$ cat src/rtl/pipe_stage.sv
// Two-entry skid pipeline stage (head + skid) with flush and asynchronous reset.
// Optional forwarding outputs are built only when PIPE_STAGE_FWD_EN is defined.
module pipe_stage #(
   parameter int DATA_W = 32,
   parameter int REG_W  = 5,
   parameter int CTRL_W = 2
) (
   input  logic              clk,
   input  logic              rst,
   input  logic              i_valid,
   output logic              o_ready,
   input  logic [DATA_W-1:0] i_busC,
   input  logic [DATA_W-1:0] i_out,
   input  logic [REG_W-1:0]  i_rd,
   input  logic [CTRL_W-1:0] i_signals,
   input  logic              i_flush,
   input  logic              i_ready,
   output logic              o_valid,
   output logic [DATA_W-1:0] o_busC,
   output logic [DATA_W-1:0] o_out,
   output logic [REG_W-1:0]  o_rd,
   output logic [CTRL_W-1:0] o_signals,
   output logic              o_GPRWR,
   output logic              o_MTR,
   output logic [1:0]        o_count
`ifdef PIPE_STAGE_FWD_EN
   ,
   output logic              o_fwd_valid,
   output logic [REG_W-1:0]  o_fwd_rd,
   output logic [DATA_W-1:0] o_fwd_data
`endif
);

   logic              head_valid;
   logic              skid_valid;
   logic [DATA_W-1:0] skid_busC;
   logic [DATA_W-1:0] skid_out;
   logic [REG_W-1:0]  skid_rd;
   logic [CTRL_W-1:0] skid_signals;

   logic accept;
   logic consume;
   logic head_free;
   logic head_from_skid;
   logic head_from_in;
   logic skid_from_in;

   // skid_valid is itself a register, so o_ready is a registered value
   assign o_ready = ~skid_valid;
   assign accept  = i_valid & o_ready;
   assign consume = head_valid & i_ready;

   always_comb begin
      head_free      = ~head_valid | consume;
      head_from_skid = 1'b0;
      head_from_in   = 1'b0;
      skid_from_in   = 1'b0;
      if (!i_flush) begin
         if (head_free) begin
            head_from_skid = skid_valid;
            head_from_in   = ~skid_valid & accept;
            skid_from_in   = skid_valid & accept;
         end else begin
            skid_from_in   = accept;
         end
      end
   end

   always_ff @(posedge clk or posedge rst) begin
      if (rst) begin
         head_valid <= 1'b0;
         skid_valid <= 1'b0;
         o_busC     <= '0;
         o_out      <= '0;
         o_rd       <= '0;
         o_signals  <= '0;
      end else if (i_flush) begin
         head_valid <= 1'b0;
         skid_valid <= 1'b0;
      end else begin
         if (head_free) begin
            head_valid <= skid_valid | accept;
            skid_valid <= skid_valid & accept;
         end else begin
            skid_valid <= skid_valid | accept;
         end
         if (head_from_skid) begin
            o_busC    <= skid_busC;
            o_out     <= skid_out;
            o_rd      <= skid_rd;
            o_signals <= skid_signals;
         end else if (head_from_in) begin
            o_busC    <= i_busC;
            o_out     <= i_out;
            o_rd      <= i_rd;
            o_signals <= i_signals;
         end
      end
   end

   // Skid payload contents are don't-care after reset, so no reset term here
   always_ff @(posedge clk) begin
      if (skid_from_in) begin
         skid_busC    <= i_busC;
         skid_out     <= i_out;
         skid_rd      <= i_rd;
         skid_signals <= i_signals;
      end
   end

   assign o_valid = head_valid;
   assign o_GPRWR = o_signals[CTRL_W-1] & head_valid;
   assign o_MTR   = o_signals[CTRL_W-2] & head_valid;
   assign o_count = {head_valid & skid_valid, head_valid ^ skid_valid};

`ifdef PIPE_STAGE_FWD_EN
   assign o_fwd_valid = o_GPRWR;
   assign o_fwd_rd    = o_rd;
   assign o_fwd_data  = o_MTR ? o_out : o_busC;
`endif

endmodule

$ cat config.mk
export PLATFORM = ihp-sg13g2
export DESIGN_NAME = pipe_stage
export DESIGN_NICKNAME = d
export VERILOG_FILES = /design/src/rtl/pipe_stage.sv
export SDC_FILE = /design/constraint.sdc
export NUM_CORES = 1
export LEC_CHECK = 0
export BUFFER_PORTS_ARGS = -buffer_cell sg13g2_buf_2
export CELL_PAD_IN_SITES_DETAIL_PLACEMENT = 1
export CELL_PAD_IN_SITES_GLOBAL_PLACEMENT = 1
export CORE_MARGIN = 25
export CORE_UTILIZATION = 45
export CTS_CLUSTER_DIAMETER = 80
export CTS_CLUSTER_SIZE = 5
export DETAILED_ROUTE_END_ITERATION = 12
export PLACE_DENSITY_LB_ADDON = 0.1
export SYNTH_ARGS = -nofsm -noshare
export SYNTH_HDL_FRONTEND = slang
export SYNTH_SLANG_ARGS = --single-unit
$ cat constraint.sdc
create_clock -name clk -period 2.1 [get_ports clk]
set_clock_uncertainty 0.2 [all_clocks]
set_input_delay 0.105 -clock clk [delete_from_list [all_inputs] [get_ports clk]]
set_output_delay 0.105 -clock clk [all_outputs]
set_load 0.02 [all_outputs]
==> results of run 1 <==
-- power by group --
group          switching [mW]  internal, mW
clock                   0.978          2.28
sequential              0.197          4.44
combinational           0.423         0.597
-- layout make-up --
| cell class | instances | area, sq um |
|---|---|---|
| Clock buffer | 49 | 1500 |
| Clock inverter | 16 | 87.1 |
| Fill cell | 1406 | 9590 |
| Inverter | 3 | 16.3 |
| Multi-Input combinational cell | 225 | 4010 |
| Sequential cell | 144 | 7050 |
| Tie cell | 71 | 515 |
| Timing Repair Buffer | 277 | 3050 |
-- path summary, 6_finish.rpt --
check / to / slack (ns) / cells after the start
worst min-delay path: o_out[2]$_DFFE_PP0P_ / 0.02 / 3
max in group asynchronous: o_busC[2]$_DFFE_PP0P_ / 1.27 / 4
worst max-delay path: skid_out[9]$_DFFE_PP_ / 0.53 / 4
min in group clk: skid_out[5]$_DFFE_PP_ / 0.10 / 3
worst max register to register: skid_out[9]$_DFFE_PP_ / 0.53 / 4
worst min register to register: o_busC[23]$_DFFE_PP0P_ / 0.11 / 1
-- cell families after synthesis --
logic type | after synthesis | share of synthesized area (%)
AND/OR/NAND/NOR | 10 | 1.01
buffers and inverters | 28 | 7.70
flip-flops | 144 | 58.8
AO/OA/AOI/OAI | 1 | 0.0756
other | 1 | 0.0605
XOR/XNOR | 1 | 0.121
multiplexers | 213 | 32.2
-- per-stage QoR --
| stage | total power, mW | instances |
|---|---|---|
| detailed placement | 5.59 | 641 |
| floorplan | 5.22 | 468 |
| finish | 8.92 | 785 |
| global route | 9.24 | 785 |
| CTS | 8.99 | 785 |
| global placement | 5.56 | 641 |
-- cell usage after synthesis, drive strengths merged --
| cell | count | area share (%) |
|---|---|---|
| a21oi | 1 | 0.076 |
| and2 | 3 | 0.23 |
| buf | 25 | 7.6 |
| dfrbpq | 144 | 59 |
| inv | 3 | 0.14 |
| mux2 | 213 | 32 |
| nand2b | 1 | 0.12 |
| nor2 | 1 | 0.091 |
| nor2b | 2 | 0.18 |
| nor3 | 2 | 0.21 |
| nor4 | 1 | 0.18 |
| tiehi | 1 | 0.060 |
| xor2 | 1 | 0.12 |
-- tightest hold or removal path: cells and delay by family --
family	cells	cell delay, ns
buffers and inverters	3	0.36
-- what timing repair did --
action / CTS / global route
setup buffers: 0 / 0
hold endpoints to repair: 144 / 0
hold buffers: 79 / 0
-- sequential cells by signal, summed over array words and instances, names as in the netlist --
register and cells:
skid_valid 1, o_valid 1, o_signals 2, skid_busC 32
skid_signals 2, skid_rd 5, skid_out 32, o_rd 5
o_busC 32, o_out 32
-- cell usage in the layout (no fill, tap or decap), drive strengths merged, types with 2 or more instances in the layout --
master / Yosys / final
nor3: 2 / 2
mux2: 213 / 213
dfrbpq: 144 / 144
buf: 25 / 247
inv: 3 / 19
nor2b: 2 / 2
dlygate4sd3: 0 / 79
tiehi: 1 / 71
and2: 3 / 3
-- layer usage --
layer | GRT usage, % | vias to the layer above
Metal3 | 11.3 | 22
Metal1 | - | 2240
Metal2 | 18.3 | 1896
Metal5 | 0 | -
Metal4 | 0 | 0
==> impl_metrics.yaml, run 1 <==
outcome:
  status: "finished, violations left"
  failing_checks: "fanout limit"
clock_tree:
  tritoncts: "done"
  tritoncts.num_buffers: 49
  clock_latency_ns: 0.37
  postCtsResizedCells: 0
  path_clk_slew_ns: 0.03
  cts-root-buf: "sg13g2_buf_8"
  ctsHtreeMaxLevel: 5
  clockBufferDepth: 3
  cts_sinks: 144
detailed_routing:
  number_of_drc_markers_after_the_initial_detailed_route_iteration: 164
  drt-pass1-iter-count: 4
  uppermost_metal_layer_occupied_by_signal_nets: "Metal4"
  vias_per_cell: 5.30
  wl_metal2_um: 13500
  route.detailed.drc: 0
  final_antenna_net_count: 0
  wirelength_um: 24100
  routedWlPerCell_um: 30.7
  dr_wl_metal3_um: 10400
  detailroute.via_count: 4158
  dr_wl_metal4_um: 166
logic_synthesis:
  synth_area_sq_um: 12000
  seq_cells_post_synth: 144
  synthesis.area_per_instance_sq_um: 30.1
  yosys_warnings: 1
  ys_seq_area_share_pct: 58.8
  synth_cells: 398
  synth.lib_cells_used.distinct: 18
placement:
  gp_weighted_congestion: 0.559
  numPortBuffers: 152
  place.detailed.hpwl_um: 17700
  placed_area_sq_um: 13400
  placement.setup.worst_slack_ns: 0.483
power_and_ir_drop:
  power_per_cell_area_nw_per_um2: 549
  vdd_drop_max_mv: 9.61
  power_leakage_nw: 686
cells_and_area:
  num_antenna_cells: 0
  nets: 847
  area_growth_syn_to_layout_pct: 35.4
  finalCoreUtilization_pct: 62.9
  finish.instance_area_sq_um: 16200
  layout-drive-gt1-share_pct: 28.2
sta:
  hold_violations: 0
  relSlewSlack_pct: 86.2
  timing.final.max_slew_violations: 0
  pins_over_their_fanout_limit: 1
  tightestPinTransition_ns: 0.346
  fmax_mhz: 637
  postLayoutSetupSlackWorst_ns: 0.531
  worst_hold_slack_across_all_endpoints_ns: 0.0247
  timing.final.setup_violations: 0
  final_min_period_over_clock_period_pct: 74.7
  min_period_ns: 1.57
  fin_tns_setup_ns: 0
  setup_repair_after_global_routing_missed_its_margin: "false"
die:
  floorplan.tapcells: 0
  dieHeight_um: 213
  dieArea_sq_um: 45500
  core_area_sq_um: 25800
  initial_core_util_pct: 46.4
  die_w_um: 213
  rows: 42
  boundaryPins: 153
min_path:
  min_path_type: "in -> async"
global_route:
  largest_net_degree_at_the_start_of_global_routing: 17
  gr-total-overflow: 0
  antenna_found_initial: 0
  first_pass_grt_wire_length_um: 36800
  grt_usage_pct: 7.20
  grt_pass1_vias: 4967
critical_path:
  arrival_ns: 1.61
  required_ns: 2.15
  cell_type_group_with_the_largest_total_delay_on_the_critical_path: "simple AND/OR/NAND/NOR gates"
  path_cells: "nand2b_2, nor4_2, mux2_1, dlygate4sd3_1"
  cp-start-kind: "flop"
  critical_path_peak_fanout: 7
  startpoint: "o_valid$_DFFE_PP0P_"
  critical-path-slowest-cell: "sg13g2_dlygate4sd3_1"
  worst_r2r_startpoint: "o_valid$_DFFE_PP0P_"
  cp.buffers_inverters: 1
  slowest_delay_ns: 0.38
  crit_type: "reg -> reg"
  critical_path_capture_point_type: "flop"
job:
  cap_viol_max_count: 0
Power figures use the tool's default switching activity.
==> run 2: changes to the inputs <==
--- a/config.mk
+++ b/config.mk
@@ -9,7 +9,7 @@
 export CELL_PAD_IN_SITES_DETAIL_PLACEMENT = 1
 export CELL_PAD_IN_SITES_GLOBAL_PLACEMENT = 1
 export CORE_MARGIN = 25
-export CORE_UTILIZATION = 45
+export CORE_UTILIZATION = 42
 export CTS_CLUSTER_DIAMETER = 80
 export CTS_CLUSTER_SIZE = 5
 export DETAILED_ROUTE_END_ITERATION = 12
==> constraint.sdc (replaced) <==
create_clock -name clk -period 1.4 [get_ports clk]
set_clock_uncertainty 0.2 [all_clocks]
set_input_delay 0.07 -clock clk [delete_from_list [all_inputs] [get_ports clk]]
set_output_delay 0.07 -clock clk [all_outputs]
set_load 0.02 [all_outputs]
==> run 2 against run 1 <==
Effect of this change:
- the run still ends with fanout limit unresolved
- core utilization fell by 4.2 points
- first-iteration DRC count fell by 31%
- combinational power rose by 49%
- worst setup slack got worse by 0.46 ns
- highest routed layer unchanged
==> impl_metrics.yaml, run 2 (synthesized netlist as in run 1, its figures left out) <==
critical_path:
  required_ns: 1.45
  path_cells: "dlygate4sd3_1, buf_2, nand2b_2, nor4_2, buf_2, buf_2, mux2_1"
  critical-path-slowest-cell: "sg13g2_dlygate4sd3_1"
  arrival_ns: 1.38
  cp-start-kind: "primary input"
  crit_type: "in -> reg"
  slowest_delay_ns: 0.38
  critical_path_peak_fanout: 8
  cp.buffers_inverters: 4
  critical_path_capture_point_type: "flop"
  crit_path_most_repeated_cell: "sg13g2_buf_2"
  cell_type_group_with_the_largest_total_delay_on_the_critical_path: "buffers and inverters"
placement:
  placement.setup.worst_slack_ns: 0.0186
  place.detailed.hpwl_um: 17800
  place_inst: 649
  numPortBuffers: 152
  placed_area_sq_um: 13600
  gp_weighted_congestion: 0.551
clock_tree:
  cts_sinks: 144
  clock_latency_ns: 0.37
  path_clk_slew_ns: 0.02
  ctsHtreeMaxLevel: 5
  tritoncts.num_buffers: 49
  clockBufferDepth: 3
  tritoncts: "done"
  cts-root-buf: "sg13g2_buf_8"
outcome:
  failing_checks: "fanout limit"
  status: "finished, violations left"
cells_and_area:
  multiInputGateArea_sq_um: 4010
  area_growth_syn_to_layout_pct: 37.1
  layout.cells.most_common: "sg13g2_mux2_1"
  layout-drive-gt1-share_pct: 30.6
  fill_cells: 1584
  num_antenna_cells: 0
  sequential_cell_area_sq_um: 7050
  layout_common_cells: "212 x sg13g2_mux2_1, 173 x sg13g2_buf_2, 144 x sg13g2_dfrbpq_1"
  post_layout_nonfiller_instances: 795
  nets: 857
  finish.instance_area_sq_um: 16400
  finalCoreUtilization_pct: 58.7
global_route:
  grt_pass1_vias: 4948
  largest_net_degree_at_the_start_of_global_routing: 17
  grt_usage_pct: 6.85
  antenna_found_initial: 0
  first_pass_grt_wire_length_um: 36700
  gr-total-overflow: 0
sta:
  relSlewSlack_pct: 90.3
  final_min_period_over_clock_period_pct: 95.0
  hold_violations: 0
  tightestPinTransition_ns: 0.242
  fin_tns_setup_ns: 0
  pins_over_their_fanout_limit: 1
  postLayoutSetupSlackWorst_ns: 0.0704
  min_period_ns: 1.33
  timing.final.setup_violations: 0
  fmax_mhz: 752
  timing.final.max_slew_violations: 0
  worst_hold_slack_across_all_endpoints_ns: 0.0632
die:
  initial_core_util_pct: 42.8
  dieHeight_um: 219
  boundaryPins: 153
  die_w_um: 219
  core_area_sq_um: 28000
  rows: 44
  floorplan.tapcells: 0
  dieArea_sq_um: 48000
min_path:
  min_path_type: "in -> reg"
detailed_routing:
  vias_per_cell: 5.33
  drt-pass1-iter-count: 4
  detailroute.via_count: 4237
  route.detailed.drc: 0
  wirelength_um: 24300
  final_antenna_net_count: 0
  routedWlPerCell_um: 30.6
  number_of_drc_markers_after_the_initial_detailed_route_iteration: 113
power_and_ir_drop:
  vdd_drop_max_mv: 5.84
  power_per_cell_area_nw_per_um2: 812
  p_total_mw: 13.4
  power_leakage_nw: 815
job:
  cap_viol_max_count: 0
[run 2: changes by cell type in the layout (fill, tap and decap cells not counted), sizes merged]
| cell | change |
|---|---|
| dlygate4sd3 | -2 |
| buf | +12 |
[run 2: cell type report]
| type | instances | share of cell area [%] |
|---|---|---|
| multi-input cells | 225 | 24.4 |
| flip-flops and latches | 144 | 42.9 |
| repair buffers | 287 | 19.8 |
| inverters | 3 | 0.110 |
| clock inverters | 16 | 0.530 |
| clock buffers | 49 | 9.15 |
| tie cells | 71 | 3.13 |
[run 2: worst min-delay path, delay by kind of cell]
family / cells / cell delay [ns]
buffers and inverters: 2 / 0.41
muxes: 1 / 0.08
[run 2: worst paths after layout]
check,startpoint,end,slack (ns),cells after the start
max,i_ready,skid_out[21]$_DFFE_PP_,0.07,7
min,i_busC[0],skid_busC[0]$_DFFE_PP_,0.06,3
max reg2reg,skid_valid$_DFF_PP0_,o_busC[16]$_DFFE_PP0P_,0.07,5
min reg2reg,o_busC[10]$_DFFE_PP0P_,o_busC[10]$_DFFE_PP0P_,0.11,1
max in group asynchronous,rst,o_busC[24]$_DFFE_PP0P_,0.42,5
min in group asynchronous,rst,skid_valid$_DFF_PP0_,0.36,4
[run 2: power by group]
group	switching [mW]	total, mW	internal (mW)
Clock	1.46	4.88	3.42
Combinational	0.636	1.52	0.888
Sequential	0.287	6.95	6.66
[run 2: what timing repair did]
action	in CTS	in global routing
endpoints found under the hold margin	150	0
setup buffers	0	4
resized for setup	0	3
endpoints found under the setup margin	0	64
hold buffers	77	0
[run 2: metal layers]
| metal | wire [um] | global-route usage [%] |
|---|---|---|
| Metal2 | 13800 | 17.4 |
| Metal3 | 10400 | 10.6 |
| Metal4 | 104 | 0.0915 |
| Metal5 | 0 | 0 |
==> run 3: changes to the inputs <==
==> config.mk (replaced) <==
export PLATFORM = ihp-sg13g2
export DESIGN_NAME = pipe_stage
export DESIGN_NICKNAME = d
export VERILOG_FILES = /design/src/rtl/pipe_stage.sv
export SDC_FILE = /design/constraint.sdc
export NUM_CORES = 1
export LEC_CHECK = 0
export BUFFER_PORTS_ARGS = -buffer_cell sg13g2_buf_2
export CORE_MARGIN = 25
export CORE_UTILIZATION = 45
export CTS_CLUSTER_DIAMETER = 80
export CTS_CLUSTER_SIZE = 5
export DETAILED_ROUTE_END_ITERATION = 12
export PLACE_DENSITY = 0.72
export SYNTH_ARGS = -nofsm -noshare
export SYNTH_HDL_FRONTEND = slang
export SYNTH_SLANG_ARGS = --single-unit
==> run 3 against run 2 <==
Effect of this change:
- the flow still finishes with violations (fanout limit)
- sequential share of layout area is essentially flat
- clock power about the same
- register-to-register slack worse by 0.02 ns
- combinational power about the same
- worst setup slack worse by 0.019 ns
- via count barely moved
- fmax shrank 1.4%
- total power up 0.23%
- worst hold slack improved by 0.0030 ns
- die area decreased by 5.2%
- core utilization grew 4.9 points
- largest cell class unchanged
==> impl_metrics.yaml, run 3 (synthesized netlist as in run 1, its figures left out) <==
die:
  rows: 42
  core_area_sq_um: 25800
  boundaryPins: 153
  dieArea_sq_um: 45500
  initial_core_util_pct: 46.4
  die_w_um: 213
  floorplan.tapcells: 0
  dieHeight_um: 213
placement:
  placement.setup.worst_slack_ns: -0.00660
  gp_weighted_congestion: 0.530
  numPortBuffers: 152
  place.detailed.hpwl_um: 17400
sta:
  fin_tns_setup_ns: 0
  setup_repair_after_global_routing_missed_its_margin: "true"
  timing.final.setup_violations: 0
  postLayoutSetupSlackWorst_ns: 0.0519
  min_period_ns: 1.35
  pins_over_their_fanout_limit: 1
  tightestPinTransition_ns: 0.237
  relSlewSlack_pct: 90.6
  hold_violations: 0
  final_min_period_over_clock_period_pct: 96.3
  timing.final.max_slew_violations: 0
  fmax_mhz: 742
  worst_hold_slack_across_all_endpoints_ns: 0.0662
power_and_ir_drop:
  power.net_switching_mw: 2.42
  vdd_drop_max_mv: 11.0
  power.sequential.fraction_pct: 52.1
  power_report.internal_total_mw: 11.0
  clock_power_share_pct: 36.5
  power_switching_share_pct: 18.1
  part_of_the_total_power_dissipated_in_combinational_logic_pct: 11.4
  p_total_mw: 13.4
  power_leakage_nw: 754
  power_per_cell_area_nw_per_um2: 814
job:
  cap_viol_max_count: 0
global_route:
  antenna_found_initial: 0
  grt_usage_pct: 7.01
  largest_net_degree_at_the_start_of_global_routing: 17
  first_pass_grt_wire_length_um: 35900
  grt_pass1_vias: 4862
  gr-total-overflow: 0
detailed_routing:
  number_of_drc_markers_after_the_initial_detailed_route_iteration: 188
  routedWlPerCell_um: 29.8
  wirelength_um: 23600
  detailroute.via_count: 4240
  drt-pass1-iter-count: 4
  final_antenna_net_count: 0
  route.detailed.drc: 0
  vias_per_cell: 5.35
clock_tree:
  cts-root-buf: "sg13g2_buf_8"
  path_clk_slew_ns: 0.03
  ctsHtreeMaxLevel: 5
  tritoncts.num_buffers: 49
  clockBufferDepth: 3
  clock_latency_ns: 0.37
  cts_sinks: 144
  tritoncts: "done"
cells_and_area:
  layout-drive-gt1-share_pct: 30.6
  area_growth_syn_to_layout_pct: 37.0
  finalCoreUtilization_pct: 63.6
  layout.cells.most_common: "sg13g2_mux2_1"
  fill_cells: 1140
  num_antenna_cells: 0
  layout_common_cells: "212 x sg13g2_mux2_1, 172 x sg13g2_buf_2, 143 x sg13g2_dfrbpq_1"
  nets: 855
critical_path:
  critical_path_capture_point_type: "flop"
  required_ns: 1.45
  arrival_ns: 1.40
  crit_type: "reg -> reg"
  cp-start-kind: "flop"
  critical_path_peak_fanout: 8
min_path:
  min_path_type: "in -> reg"
outcome:
  failing_checks: "fanout limit"
  status: "finished, violations left"
[run 3: changes by cell type in the layout (fill, tap and decap cells not counted), sizes merged]
| cell | delta |
|---|---|
| buf | -2 |
[run 3: worst paths after layout]
check / from / endpoint / cells after the start / slack, ns
max: o_valid$_DFFE_PP0P_ / skid_out[3]$_DFFE_PP_ / 5 / 0.05
min: i_out[23] / skid_out[23]$_DFFE_PP_ / 3 / 0.07
max reg2reg: o_valid$_DFFE_PP0P_ / skid_out[3]$_DFFE_PP_ / 5 / 0.05
min reg2reg: o_out[24]$_DFFE_PP0P_ / o_out[24]$_DFFE_PP0P_ / 1 / 0.11
max in group asynchronous: rst / o_busC[30]$_DFFE_PP0P_ / 5 / 0.40
min in group asynchronous: rst / o_busC[21]$_DFFE_PP0P_ / 4 / 0.26
[run 3: what timing repair did]
action / 4_1_cts / 5_1_grt
gates resized for setup: 3 / 6
hold buffers: 77 / 0
setup buffers: 0 / 2
pin swaps: 1 / 1
hold endpoints to repair: 165 / 0
setup endpoints to repair: 18 / 65
[run 3: metal layers]
layer	GRT usage (%)	wire length, um	up-vias
Metal1	-	-	2254
Metal2	18.4	13700	1972
Metal3	10.5	9820	14
Metal4	0.0387	81	0
Metal5	0	0	-
[run 3: cell type report]
class	count	area [sq um]	area share [%]
Sequential cell	144	7060	42.9
Multi-Input combinational cell	225	4010	24.4
Timing Repair Buffer	285	3240	19.7
Inverter	3	18.1	0.110
Clock buffer	49	1500	9.15
Tie cell	71	515	3.14
Clock inverter	16	87.1	0.530
[run 3: critical path: stages, from the launching register on]
cell and delay (ns):
sg13g2_dfrbpq_2 0.21, sg13g2_nand2b_2 0.09, sg13g2_nor4_2 0.18, sg13g2_buf_4 0.19
sg13g2_buf_1 0.16, sg13g2_mux2_1 0.19
[run 3: power by group through the flow]
stage	logic [mW]	clock network, mW	registers (mW)
floorplan	0.699	0	7.12
global placement	1.37	0	6.97
detailed placement	1.40	0	7.00
CTS	1.54	4.93	6.97
global route	1.65	5.15	7.04
finish	1.53	4.89	6.97
[run 3: stage by stage]
step,instance area (sq um),cells
finish,16400,793
global route,16400,793
CTS,16400,791
detailed placement,13500,649
global placement,13500,649
floorplan,12500,468
